## src/rtl/half_adder.sv

```systemverilog
// Registered multi-lane half adder with carry summary flags.
// Ports:
//   clk       - rising-edge clock for all state
//   rst_n     - synchronous active-low reset
//   a, b      - per-lane addend bits, WIDTH lanes
//   in_valid  - a/b qualify this cycle
//   sum       - registered a ^ b per lane
//   carry     - registered a & b per lane
//   out_valid - pulses the cycle after each accepted operation
//   carry_any - registered OR of the captured carry vector
//   carry_pop - registered number of set bits in the captured carry
//   op_count  - saturating count of accepted operations since reset
module half_adder #(
  parameter int WIDTH = 1,
  parameter int CNT_W = 16
) (
  input  logic                         clk,
  input  logic                         rst_n,
  input  logic [WIDTH-1:0]             a,
  input  logic [WIDTH-1:0]             b,
  input  logic                         in_valid,
  output logic [WIDTH-1:0]             sum,
  output logic [WIDTH-1:0]             carry,
  output logic                         out_valid,
  output logic                         carry_any,
  output logic [$clog2(WIDTH+1)-1:0]   carry_pop,
  output logic [CNT_W-1:0]             op_count
);

  localparam int PW = $clog2(WIDTH + 1);

  logic [WIDTH-1:0] sum_q, sum_d;
  logic [WIDTH-1:0] carry_q, carry_d;
  logic             vld_q, vld_d;
  logic             any_q, any_d;
  logic [PW-1:0]    pop_q, pop_d;
  logic [CNT_W-1:0] cnt_q, cnt_d;

  function automatic logic [PW-1:0] popcnt(
    input logic [WIDTH-1:0] v
  );
    logic [PW-1:0] n;
    n = '0;
    for (int i = 0; i < WIDTH; i++) begin
      n = n + PW'(v[i]);
    end
    return n;
  endfunction

  // Summary flags derive from the same sample as
  // carry, so they stay coherent with it.
  always_comb begin
    sum_d   = sum_q;
    carry_d = carry_q;
    any_d   = any_q;
    pop_d   = pop_q;
    cnt_d   = cnt_q;
    vld_d   = in_valid;
    if (in_valid) begin
      sum_d   = a ^ b;
      carry_d = a & b;
      any_d   = |(a & b);
      pop_d   = popcnt(a & b);
      if (cnt_q != '1) begin
        cnt_d = cnt_q + 1'b1;
      end
    end
  end

  always_ff @(posedge clk) begin
    if (!rst_n) begin
      sum_q   <= '0;
      carry_q <= '0;
      vld_q   <= 1'b0;
      any_q   <= 1'b0;
      pop_q   <= '0;
      cnt_q   <= '0;
    end else begin
      sum_q   <= sum_d;
      carry_q <= carry_d;
      vld_q   <= vld_d;
      any_q   <= any_d;
      pop_q   <= pop_d;
      cnt_q   <= cnt_d;
    end
  end

  assign sum       = sum_q;
  assign carry     = carry_q;
  assign out_valid = vld_q;
  assign carry_any = any_q;
  assign carry_pop = pop_q;
  assign op_count  = cnt_q;

endmodule

```

## config.mk

```make
export PLATFORM = asap7
export DESIGN_NAME = half_adder
export DESIGN_NICKNAME = d
export VERILOG_FILES = /design/src/rtl/half_adder.sv
export SDC_FILE = /design/constraint.sdc
export NUM_CORES = 1
export LEC_CHECK = 0
export ABC_AREA = 1
export BUFFER_PORTS_ARGS = -buffer_cell BUFx2_ASAP7_75t_R
export CORE_MARGIN = 1
export CORE_UTILIZATION = 56
export CORNER = TC
export DETAILED_ROUTE_END_ITERATION = 8
export PLACE_DENSITY = 0.81
export SLEW_MARGIN = 20
export SYNTH_ARGS = -nofsm -noshare
export SYNTH_HDL_FRONTEND = slang
export SYNTH_SLANG_ARGS = --single-unit
```

## constraint.sdc

```tcl
# times in ps, capacitances in fF
create_clock -name clk -period 260 [get_ports clk]
set_input_delay 39 -clock clk [delete_from_list [all_inputs] [get_ports clk]]
set_output_delay 39 -clock clk [all_outputs]
set_load 2 [all_outputs]
```

-- Yosys cells after proc, flatten, opt, wreduce, memory -nomap -nowiden
Cells that the tools add are included.
- $add $sub $neg: 1
- multiply operators: 0
- div/mod/pow operators: 0
- magnitude comparators: 0
- equality and inequality tests: 1
- shift operators: 0
- mux-type cells: 0
- bitwise gates (word level): 2
- reductions and logical operators: 1
- operator list (operator ; number):
    adder 16 x 1 -> 16 bit, second input constant ; 1
    != test 16 bit, second input constant ; 1
    AND reduction 2 bit ; 1
    AND 1 bit ; 1
    bitwise XOR 1 bit ; 1
- bits in registers: 19
- latch bits: 0
- memory bits (writable): 0
- ROM bits: 0
- input port bits: 5
- output and inout port bits: 21
- word-level logic and storage cells: 9
- memories: 0

-- Longest topological paths before layout
Gate-level depths: netlist of run 1.
- depth after elaboration: 2
- gate-level depth with buffers: 8
- mapped depth without buffers: 7

-- Worst setup path before layout of run 1
No wires, ideal clock.
- kind: register to register
- start: reg cnt_q[0], in the netlist op_count[0]
- end: reg cnt_q[11], in the netlist op_count[11]
- setup time: 19.6 ps
- arrival time: 219.4 ps
- required time: 240.4 ps
- setup slack: 21.0 ps
- stages on the path, launching flop included: 7
- buffers on the path: 0
- period minus slack after synthesis: 239.0 ps
- cell sequence: DFFHQNx1 NOR2x2 NAND2x2 NOR2x2 AOI21x1 OAI21x1 AOI21x1
- cells in the longest elaborated chain, start to end: 2
- elaborated cells between the ends (all ways): 3
- those cells by class: add/sub (1); eq/ne (1); reduce/logical (1)
- RTL lines (item ; RTL line ; source):
    start: declaration ; 37 ; logic [CNT_W-1:0] cnt_q, cnt_d;
    start signal: assignment ; 84 ; cnt_q <= cnt_d;
    parallel branches: the longest is 2 deep, another holds adder 16 x 1 -> 16 bit ; -- ;
Parallel ways; which one is timed is not known.
A chain may end at the register's enable or synchronous reset.

-- Worst setup path after layout of run 1
- start: reg cnt_q[0], in the netlist op_count[0]
- end: reg cnt_q[13], in the netlist op_count[13]
Same word-level chain as after synthesis.

==> flow_metrics.env, run 1 <==
export IMPL_status="completed"
export IMPL_die_y_um=7.720
export IMPL_drc=0
export IMPL_post_route_worst_setup_slack_ps=11.88
export IMPL_syn_mean_instance_area_um2=0.1190
export IMPL_postCtsSetupRepairBufs=0
export IMPL_m2_length_um=125
export IMPL_wire_per_inst_um=1.442
export IMPL_final_net_count=190
export IMPL_drtAntennaViolNets=0
export IMPL_routed_wl_m3_um=162
export IMPL_drt_pass1_iterations=3
export IMPL_sequentialPowerShare_pct=54.2
export IMPL_worst_hold_path_type="in -> reg"
export IMPL_max_cap_viol_count=0
export IMPL_grtUsageTotal_pct=7.389
export IMPL_finalClockSkew_ps=5.010
export IMPL_via_per_inst=5.746
export IMPL_final_core_util_pct=71.29
export IMPL_most_frequent_cells_in_the_layout="BUFx2_ASAP7_75t_R, NOR2x1_ASAP7_75t_R, INVx1_ASAP7_75t_R"
export IMPL_hold_depth=3
export IMPL_htreeDepth=1
export IMPL_worst_ep_arrival_time_ps=280
export IMPL_floorplan_io_pins=26
export IMPL_setup_viol_count_final=0
export IMPL_layout_cells_non_filler=224
export IMPL_max_slew_margin_pct=75.17
export IMPL_p_sw_share_pct=24.78
export IMPL_p_leak_uw=0.01870
export IMPL_hold_violations=0
export IMPL_tritoncts_num_buffers=3
export IMPL_worst_r2r_cell_count=7
export IMPL_diodes=0
export IMPL_core_area_um2=30.62
export IMPL_r2r_setup_slack_ps=12
export IMPL_clk_pin_slew_ps=37
export IMPL_placement_setup_worst_slack_ps=18.02
export IMPL_timing_hold_worst_endpoint="op_count[10]$_SDFFE_PN0P_"
export IMPL_required_ps=292
export IMPL_m4WireLength_um=21
export IMPL_tritoncts="built"
export IMPL_first_iter_violations=24
export IMPL_numPortBuffers=25
export IMPL_die_width_um=7.720
export IMPL_synthesis_instances=154
export IMPL_timing_worst_setup_path_type="reg -> reg"
export IMPL_clock_sinks=19
export IMPL_timing_max_transition_violations_final=0
export IMPL_yosysSeqAreaShare_pct=30.23
export IMPL_fin_crit_sh_pct=95.43
export IMPL_r2r_start="op_count[0]$_SDFFE_PN0P_"
export IMPL_placedInstanceArea_um2=21.40
export IMPL_layout_drive_gt1_share_pct=33.70
export IMPL_worstMarginPinSlew_ps=79.45
export IMPL_grt_pass1_wl_um=572
export IMPL_net_count_after_synthesis=159
export IMPL_top_signal_layer_used="M5"
export IMPL_layout_area_overhead_vs_synth_pct=19.09
export IMPL_mostFrequentLayoutCell="BUFx2_ASAP7_75t_R"
export IMPL_cts_root_buf="BUFx2_ASAP7_75t_R"
export IMPL_postcts_resize_cnt=0
export IMPL_floorplan_rows=20
export IMPL_worst_ir_drop_vdd_mv=3.966
export IMPL_max_freq_mhz=4030
export IMPL_dp_hpwl_um=263
export IMPL_placed_cells_incl_taps=220
export IMPL_via_count_of_the_first_global_routing_pass=1308
export IMPL_die_area_um2=59.60
export IMPL_synth_top_area_share_pct=30.23
export IMPL_ctsLongestPathBuffers=2
export IMPL_netlist_top_cells_area="DFFHQNx1_ASAP7_75t_R, NOR2x1_ASAP7_75t_R, AOI21x1_ASAP7_75t_R"
export IMPL_pin_count_of_the_biggest_net_entering_global_routing=12
export IMPL_hold_start="rst_n"
export IMPL_gr_total_overflow=0
export IMPL_timing_final_crit_period_ps=248.1
export IMPL_cts_hold_buffers_added=0
export IMPL_share_comb_of_total_power_pct=11.1
export IMPL_finalWeightedCongestion=0.4739
export IMPL_clock_latency_ps=48
export IMPL_regToRegEndpoint="op_count[13]$_SDFFE_PN0P_"
export IMPL_floorplan_initialDensity_pct=59.86
export IMPL_synth_cell_types=23
export IMPL_startpoint_type="flop"
export IMPL_tns_ps=0
export IMPL_ys_warn_count=1
export IMPL_total_switching_power_uw=40.61
export IMPL_syn_area_um2=18.33
export IMPL_p_per_area_nw_per_um2=7507
export IMPL_routed_wl_um=323
export IMPL_synth_top_cell_by_area="DFFHQNx1_ASAP7_75t_R"
export IMPL_rsz0062_at_grt="false"
export IMPL_worst_setup_path_end_kind="flop"
export IMPL_critical_path_max_fanout=5
export IMPL_via_count=1287
export IMPL_int_power_uw=123.2
export IMPL_yosys_register_bits=19
export IMPL_design_area_um2=21.83
export IMPL_power_frac_clock_pct=34.6
power by group through the flow:
stage	Clock, uW	Combinational, uW	Sequential [uW]
floorplan	0	12.7	92.6
global route	59.5	19.1	88.9
finish	56.7	18.2	88.9
CTS	57.0	18.3	88.9
global placement	0	18.1	92.7
detailed placement	0	18.3	92.8
cells by family after synthesis:
| family | Yosys count | share of synthesized area, % |
|---|---|---|
| AND/OR/NAND/NOR | 62 | 33.65 |
| AO/OA/AOI/OAI | 42 | 25.38 |
| buffers and inverters | 28 | 8.115 |
| flip-flops | 19 | 30.23 |
| XOR/XNOR | 3 | 2.625 |
Yosys cell counts:
master                instances
OR3x1_ASAP7_75t_R             1
DFFHQNx1_ASAP7_75t_R         19
AOI211x1_ASAP7_75t_R          1
OR2x2_ASAP7_75t_R             1
NAND2x2_ASAP7_75t_R           4
XOR2x2_ASAP7_75t_R            3
INVx1_ASAP7_75t_R            22
NOR2x2_ASAP7_75t_R            6
AND3x1_ASAP7_75t_R            1
AND2x2_ASAP7_75t_R            4
NAND2x1_ASAP7_75t_R          17
OAI21x1_ASAP7_75t_R           9
NOR2x1_ASAP7_75t_R           25
OA21x2_ASAP7_75t_R            7
AOI21x1_ASAP7_75t_R          17
NAND3x1_ASAP7_75t_R           1
NOR3x1_ASAP7_75t_R            1
AO21x1_ASAP7_75t_R            7
BUFx3_ASAP7_75t_R             1
BUFx2_ASAP7_75t_R             4
BUFx6f_ASAP7_75t_R            1
OR4x1_ASAP7_75t_R             1
OA211x2_ASAP7_75t_R           1
registers in the layout, indices dropped and copies added, names as in the netlist:
signal / count
op_count: 16
carry_pop: 1
out_valid: 1
sum: 1
worst max-delay path: stages, from the launching register on:
cell and delay [ps]:
DFFHQNx1_ASAP7_75t_R 74, NOR2x2_ASAP7_75t_R 31, NAND2x2_ASAP7_75t_R 27, NOR2x2_ASAP7_75t_R 21, AOI21x1_ASAP7_75t_R 18, BUFx3_ASAP7_75t_R 30
OAI21x1_ASAP7_75t_R 15, AOI21x1_ASAP7_75t_R 13
metal layers:
metal / GRT usage (%) / up-vias
M7: 0 / -
M6: 0 / 0
M5: 2.861 / 0
M4: 2.313 / 19
M3: 14.64 / 60
M2: 16.30 / 665
M1: - / 543
area by class of cell:
| cell class | count | area (um^2) |
|---|---|---|
| Multi-Input combinational cell | 107 | 11.30 |
| Fill cell | 168 | 8.792 |
| Sequential cell | 19 | 5.540 |
| Timing Repair Buffer | 32 | 2.435 |
| Tap cell | 40 | 1.166 |
| Inverter | 22 | 0.9623 |
| Clock buffer | 4 | 0.4228 |
how the worst max path moves through the flow:
stage | from | end | slack [ps] | depth (start not counted)
2_1_floorplan | op_count[0]$_SDFFE_PN0P_ | op_count[11]$_SDFFE_PN0P_ | 21 | 6
3_3_place_gp | op_count[0]$_SDFFE_PN0P_ | op_count[10]$_SDFFE_PN0P_ | 24 | 6
3_5_place_dp | op_count[1]$_SDFFE_PN0P_ | op_count[3]$_SDFFE_PN0P_ | 18 | 7
4_1_cts | op_count[1]$_SDFFE_PN0P_ | op_count[13]$_SDFFE_PN0P_ | 15 | 7
5_1_grt | op_count[1]$_SDFFE_PN0P_ | op_count[13]$_SDFFE_PN0P_ | 1 | 7
6_report | op_count[0]$_SDFFE_PN0P_ | op_count[13]$_SDFFE_PN0P_ | 12 | 7
metrics by stage:
step,total power [uW],hold slack (ps)
finish,163.8,21.46
detailed placement,111.0,59.14
global route,167.5,22.26
global placement,110.7,58.97
floorplan,105.4,57.11
CTS,164.2,21.95
Power figures use the tool's default switching activity.
==> run 2, diff against run 1 <==
--- a/config.mk
+++ b/config.mk
@@ -11,6 +11,7 @@
 export CORE_UTILIZATION = 56
 export CORNER = TC
 export DETAILED_ROUTE_END_ITERATION = 8
+export GPL_TIMING_DRIVEN = 0
 export PLACE_DENSITY = 0.81
 export SLEW_MARGIN = 20
 export SYNTH_ARGS = -nofsm -noshare
==> flow_metrics.env, run 2 (synthesis gave the netlist of run 1 again) <==
export IMPL_status="completed"
export IMPL_slowest_stage_delay_cp_ps=72
export IMPL_p_per_area_nw_per_um2=6889
export IMPL_setup_viol_count_final=0
export IMPL_floorplan_initialDensity_pct=59.86
export IMPL_finalWeightedCongestion=0.4898
export IMPL_grt_pass1_wl_um=523
export IMPL_worstMarginPinSlew_ps=122.8
export IMPL_timing_worst_setup_path_type="reg -> reg"
export IMPL_crit_path_start="op_count[0]$_SDFFE_PN0P_"
export IMPL_tritoncts="built"
export IMPL_rsz0062_at_grt="false"
export IMPL_layout_area_overhead_vs_synth_pct=18.78
export IMPL_crit_path_end="op_count[10]$_SDFFE_PN0P_"
export IMPL_most_frequent_cells_in_the_layout="BUFx2_ASAP7_75t_R, NOR2x1_ASAP7_75t_R, INVx1_ASAP7_75t_R"
export IMPL_area_sequential_um2=5.540
export IMPL_pin_count_of_the_biggest_net_entering_global_routing=11
export IMPL_fin_crit_sh_pct=92.46
export IMPL_dp_hpwl_um=246.9
export IMPL_max_freq_mhz=4160
export IMPL_hold_violations=0
export IMPL_timing_critical_path_cells="NOR2x2, NAND2x2, NOR2x2, AND2x2, OA21x2, NOR2x1"
export IMPL_clock_latency_ps=46
export IMPL_r2r_start="op_count[0]$_SDFFE_PN0P_"
export IMPL_floorplan_rows=20
export IMPL_max_slew_margin_pct=61.64
export IMPL_first_iter_violations=14
export IMPL_largest_register_ffs=16
export IMPL_die_area_um2=59.60
export IMPL_die_y_um=7.720
export IMPL_finalClockSkew_ps=4.490
export IMPL_worst_ep_arrival_time_ps=277
export IMPL_gr_total_overflow=0
export IMPL_grtUsageTotal_pct=6.803
export IMPL_diodes=0
export IMPL_final_net_count=190
export IMPL_postcts_resize_cnt=0
export IMPL_placedInstanceArea_um2=21.24
export IMPL_timing_max_transition_violations_final=0
export IMPL_via_count_of_the_first_global_routing_pass=1295
export IMPL_multiInputGateArea_um2=11.30
export IMPL_core_area_um2=30.62
export IMPL_final_core_util_pct=71.10
export IMPL_required_ps=297
export IMPL_numPortBuffers=24
export IMPL_via_per_inst=5.924
export IMPL_design_area_um2=21.77
export IMPL_ctsLongestPathBuffers=2
export IMPL_startpoint_type="flop"
export IMPL_fillerInstances=169
export IMPL_floorplan_io_pins=26
export IMPL_regToRegEndpoint="op_count[10]$_SDFFE_PN0P_"
export IMPL_drt_pass1_iterations=2
export IMPL_htreeDepth=1
export IMPL_cts_root_buf="BUFx2_ASAP7_75t_R"
export IMPL_layout_drive_gt1_share_pct=33.70
export IMPL_worst_ir_drop_vdd_mv=4.204
export IMPL_p_leak_uw=0.01862
export IMPL_drc=0
export IMPL_die_width_um=7.720
export IMPL_max_cap_viol_count=0
export IMPL_worst_path_max_delay_cell="DFFHQNx1_ASAP7_75t_R"
export IMPL_worst_hold_path_type="in -> reg"
export IMPL_via_count=1327
export IMPL_tritoncts_num_buffers=3
export IMPL_clock_sinks=19
export IMPL_crit_path_frequent_cell="NOR2x2_ASAP7_75t_R"
export IMPL_worst_r2r_cell_count=6
export IMPL_mostFrequentLayoutCell="BUFx2_ASAP7_75t_R"
export IMPL_worst_setup_path_end_kind="flop"
export IMPL_tns_ps=0
export IMPL_drtAntennaViolNets=0
export IMPL_critical_path_max_fanout=7
export IMPL_timing_final_crit_period_ps=240.4
export IMPL_wire_per_inst_um=1.384
export IMPL_r2r_setup_slack_ps=20
export IMPL_clk_pin_slew_ps=34
export IMPL_routed_wl_um=310
==> run 2: worst min path at each step <==
| stage | from | end | depth (start not counted) |
|---|---|---|---|
| detailed placement | op_count[15]$_SDFFE_PN0P_ | op_count[15]$_SDFFE_PN0P_ | 1 |
| floorplan | op_count[15]$_SDFFE_PN0P_ | op_count[15]$_SDFFE_PN0P_ | 1 |
| CTS | rst_n | op_count[12]$_SDFFE_PN0P_ | 3 |
| global route | rst_n | op_count[12]$_SDFFE_PN0P_ | 3 |
| global placement | op_count[15]$_SDFFE_PN0P_ | op_count[15]$_SDFFE_PN0P_ | 1 |
| finish | rst_n | op_count[12]$_SDFFE_PN0P_ | 3 |
==> run 2: cell type report <==
| type | instances | area share, % |
|---|---|---|
| buffer | 6 | 2.411 |
| multi-input combinational | 107 | 51.91 |
| timing repair buffer | 26 | 9.109 |
| tap | 40 | 5.358 |
| sequential | 19 | 25.45 |
| inverter | 22 | 4.421 |
| clock buffer | 4 | 1.340 |
==> run 2: metrics by stage <==
step	cells	setup slack, ps	power (uW)	hold WS [ps]
floorplan	154	20.99	105.4	57.11
global placement	218	5.292	110.2	59.25
detailed placement	218	2.596	110.4	59.03
CTS	224	18.60	151.3	22.00
global route	224	7.646	153.8	22.51
finish	224	19.60	150.0	23.12
==> run 2: what timing repair did <==
item	4_1_cts	5_1_grt
endpoints found under the hold margin	0	0
setup endpoints to repair	3	0
hold buffers	0	0
setup buffers	2	0
==> run 2: report_power, final <==
group / internal (uW) / total [uW] / switching (uW)
combinational: 8.07 / 18.6 / 10.5
clock: 15.7 / 42.5 / 26.7
sequential: 87.5 / 88.9 / 1.40
==> run 2: metal layers <==
metal / GRT usage (%) / up-vias / wire (um)
M7: 0 / - / 0
M5: 2.361 / 0 / 11
M1: - / 543 / -
M4: 2.523 / 20 / 27
M6: 0 / 0 / 0
M2: 14.90 / 699 / 117
M3: 13.47 / 65 / 153
==> run 2: critical path: cells and delay by family (launching register included) <==
kind	cells	cell delay, ps
AND/OR/NAND/NOR	5	127
flip-flops	1	72
AO/OA/AOI/OAI	1	30
==> run 3, diff against run 2 <==
--- a/config.mk
+++ b/config.mk
@@ -13,6 +13,7 @@
 export DETAILED_ROUTE_END_ITERATION = 8
 export GPL_TIMING_DRIVEN = 0
 export PLACE_DENSITY = 0.81
+export SETUP_SLACK_MARGIN = 40.0
 export SLEW_MARGIN = 20
 export SYNTH_ARGS = -nofsm -noshare
 export SYNTH_HDL_FRONTEND = slang
==> flow_metrics.env, run 3 (synthesis gave the netlist of run 1 again) <==
export IMPL_timing_final_crit_period_ps=233.7
export IMPL_cts_root_buf="BUFx2_ASAP7_75t_R"
export IMPL_tns_ps=0
export IMPL_floorplan_io_pins=26
export IMPL_int_power_uw=125.2
export IMPL_worst_ep_arrival_time_ps=269
export IMPL_ctsLongestPathBuffers=2
export IMPL_diodes=0
export IMPL_status="completed"
export IMPL_share_comb_of_total_power_pct=12.9
export IMPL_total_switching_power_uw=42.30
export IMPL_core_area_um2=30.62
export IMPL_clock_sinks=19
export IMPL_cts_hold_buffers_added=0
export IMPL_max_cap_viol_count=0
export IMPL_drc=0
export IMPL_rsz0062_at_grt="true"
export IMPL_layout_area_overhead_vs_synth_pct=38.11
export IMPL_m2_length_um=149
export IMPL_floorplan_rows=20
export IMPL_top_signal_layer_used="M5"
export IMPL_worstMarginPinSlew_ps=125.7
export IMPL_via_per_inst=6.350
export IMPL_die_area_um2=59.60
export IMPL_die_y_um=7.720
export IMPL_largest_register_ffs=16
export IMPL_mostFrequentLayoutCell="BUFx3_ASAP7_75t_R"
export IMPL_fin_crit_sh_pct=89.88
export IMPL_first_iter_violations=14
export IMPL_grt_pass1_wl_um=648
export IMPL_grtUsageTotal_pct=8.563
export IMPL_timing_critical_path_cells="NOR2x1, BUFx3, NAND3x1, NOR2x1, NAND2x1, OAI21x1, AOI21x1"
export IMPL_most_frequent_cells_in_the_layout="BUFx3_ASAP7_75t_R, BUFx2_ASAP7_75t_R, NOR2x1_ASAP7_75t_R"
export IMPL_numPortBuffers=24
export IMPL_gr_total_overflow=0
export IMPL_power_frac_clock_pct=34.2
export IMPL_pin_count_of_the_biggest_net_entering_global_routing=12
export IMPL_sequentialPowerShare_pct=52.9
export IMPL_drtAntennaViolNets=0
export IMPL_worst_ir_drop_vdd_mv=4.926
export IMPL_floorplan_initialDensity_pct=59.86
export IMPL_p_sw_share_pct=25.25
export IMPL_timing_max_transition_violations_final=0
export IMPL_required_ps=295
export IMPL_final_core_util_pct=82.67
export IMPL_finalWeightedCongestion=0.4893
export IMPL_routed_wl_m3_um=233
export IMPL_hold_depth=3
export IMPL_tritoncts_num_buffers=3
export IMPL_die_width_um=7.720
export IMPL_clock_latency_ps=48
export IMPL_hold_violations=0
export IMPL_design_area_um2=25.31
export IMPL_layout_cells_non_filler=257
export IMPL_worst_path_max_delay_cell="DFFHQNx1_ASAP7_75t_R"
export IMPL_max_freq_mhz=4279
export IMPL_final_net_count=223
export IMPL_via_count=1632
export IMPL_htreeDepth=1
export IMPL_setup_viol_count_final=0
export IMPL_placed_cells_incl_taps=218
export IMPL_wire_per_inst_um=1.712
export IMPL_worst_hold_path_type="in -> reg"
export IMPL_routed_wl_um=440
export IMPL_crit_path_frequent_cell="NOR2x1_ASAP7_75t_R"
export IMPL_slowest_stage_delay_cp_ps=68
export IMPL_tritoncts="built"
export IMPL_finalClockSkew_ps=4.990
export IMPL_dp_hpwl_um=250.1
export IMPL_total_power_uw=167.5
export IMPL_layout_drive_gt1_share_pct=47.93
export IMPL_drt_pass1_iterations=2
export IMPL_fillerInstances=137
export IMPL_timing_worst_setup_path_type="reg -> reg"
export IMPL_placedInstanceArea_um2=21.24
export IMPL_startpoint_type="flop"
export IMPL_m4WireLength_um=43
export IMPL_p_leak_uw=0.02687
export IMPL_critical_path_max_fanout=3
export IMPL_worst_setup_path_end_kind="flop"
export IMPL_clk_pin_slew_ps=37
export IMPL_worst_r2r_cell_count=7
export IMPL_max_slew_margin_pct=60.71
export IMPL_via_count_of_the_first_global_routing_pass=1484
export IMPL_p_per_area_nw_per_um2=6619
[run 3: path summary, 6_finish.rpt]
kind	startpoint	end	slack [ps]
worst max-delay path	op_count[2]$_SDFFE_PN0P_	op_count[12]$_SDFFE_PN0P_	26
worst min-delay path	rst_n	op_count[10]$_SDFFE_PN0P_	22
worst max register to register	op_count[2]$_SDFFE_PN0P_	op_count[12]$_SDFFE_PN0P_	26
worst min register to register	op_count[15]$_SDFFE_PN0P_	op_count[15]$_SDFFE_PN0P_	60
[run 3: layer usage]
layer / GRT usage [%] / vias up
M7: 0 / -
M6: 0 / 0
M5: 2.647 / 0
M4: 2.453 / 19
M3: 18.58 / 131
M2: 17.78 / 873
M1: - / 609
[run 3: layout make-up]
| type | instances | area, um^2 | share of cell area [%] |
|---|---|---|---|
| multi-input cells | 107 | 11.47 | 45.33 |
| clock buffers | 4 | 0.4228 | 1.671 |
| repair buffers | 59 | 5.103 | 20.16 |
| plain buffers | 6 | 0.5249 | 2.074 |
| inverters | 22 | 1.064 | 4.205 |
| flip-flops and latches | 19 | 5.555 | 21.95 |
| well taps | 40 | 1.166 | 4.608 |
[run 3: worst max-delay path: cells and delay by family (launching register included)]
family                 cells  cell delay (ps)
AND/OR/NAND/NOR            4               97
flip-flops                 1               68
AO/OA/AOI/OAI              2               29
buffers and inverters      1               25
[run 3: per-stage QoR]
step | setup slack, ps | hold WS [ps]
finish | 26.32 | 22.32
floorplan | 21.88 | 57.11
global route | 21.40 | 22.22
detailed placement | 3.998 | 60.04
CTS | 35.40 | 21.86
global placement | 6.068 | 59.28
[run 3: what timing repair did]
item                                    4_1_cts  5_1_grt
pin swaps                                    17       10
setup buffers                                28        7
endpoints found under the setup margin       16       22
gates resized for setup                       3       14
[run 3: power groups by stage]
stage | Sequential, uW | Clock, uW | Combinational [uW]
floorplan | 92.6 | 0 | 12.8
global placement | 92.7 | 0 | 17.5
detailed placement | 92.7 | 0 | 17.7
CTS | 88.5 | 57.1 | 20.3
global route | 88.6 | 59.5 | 22.4
finish | 88.6 | 57.3 | 21.7
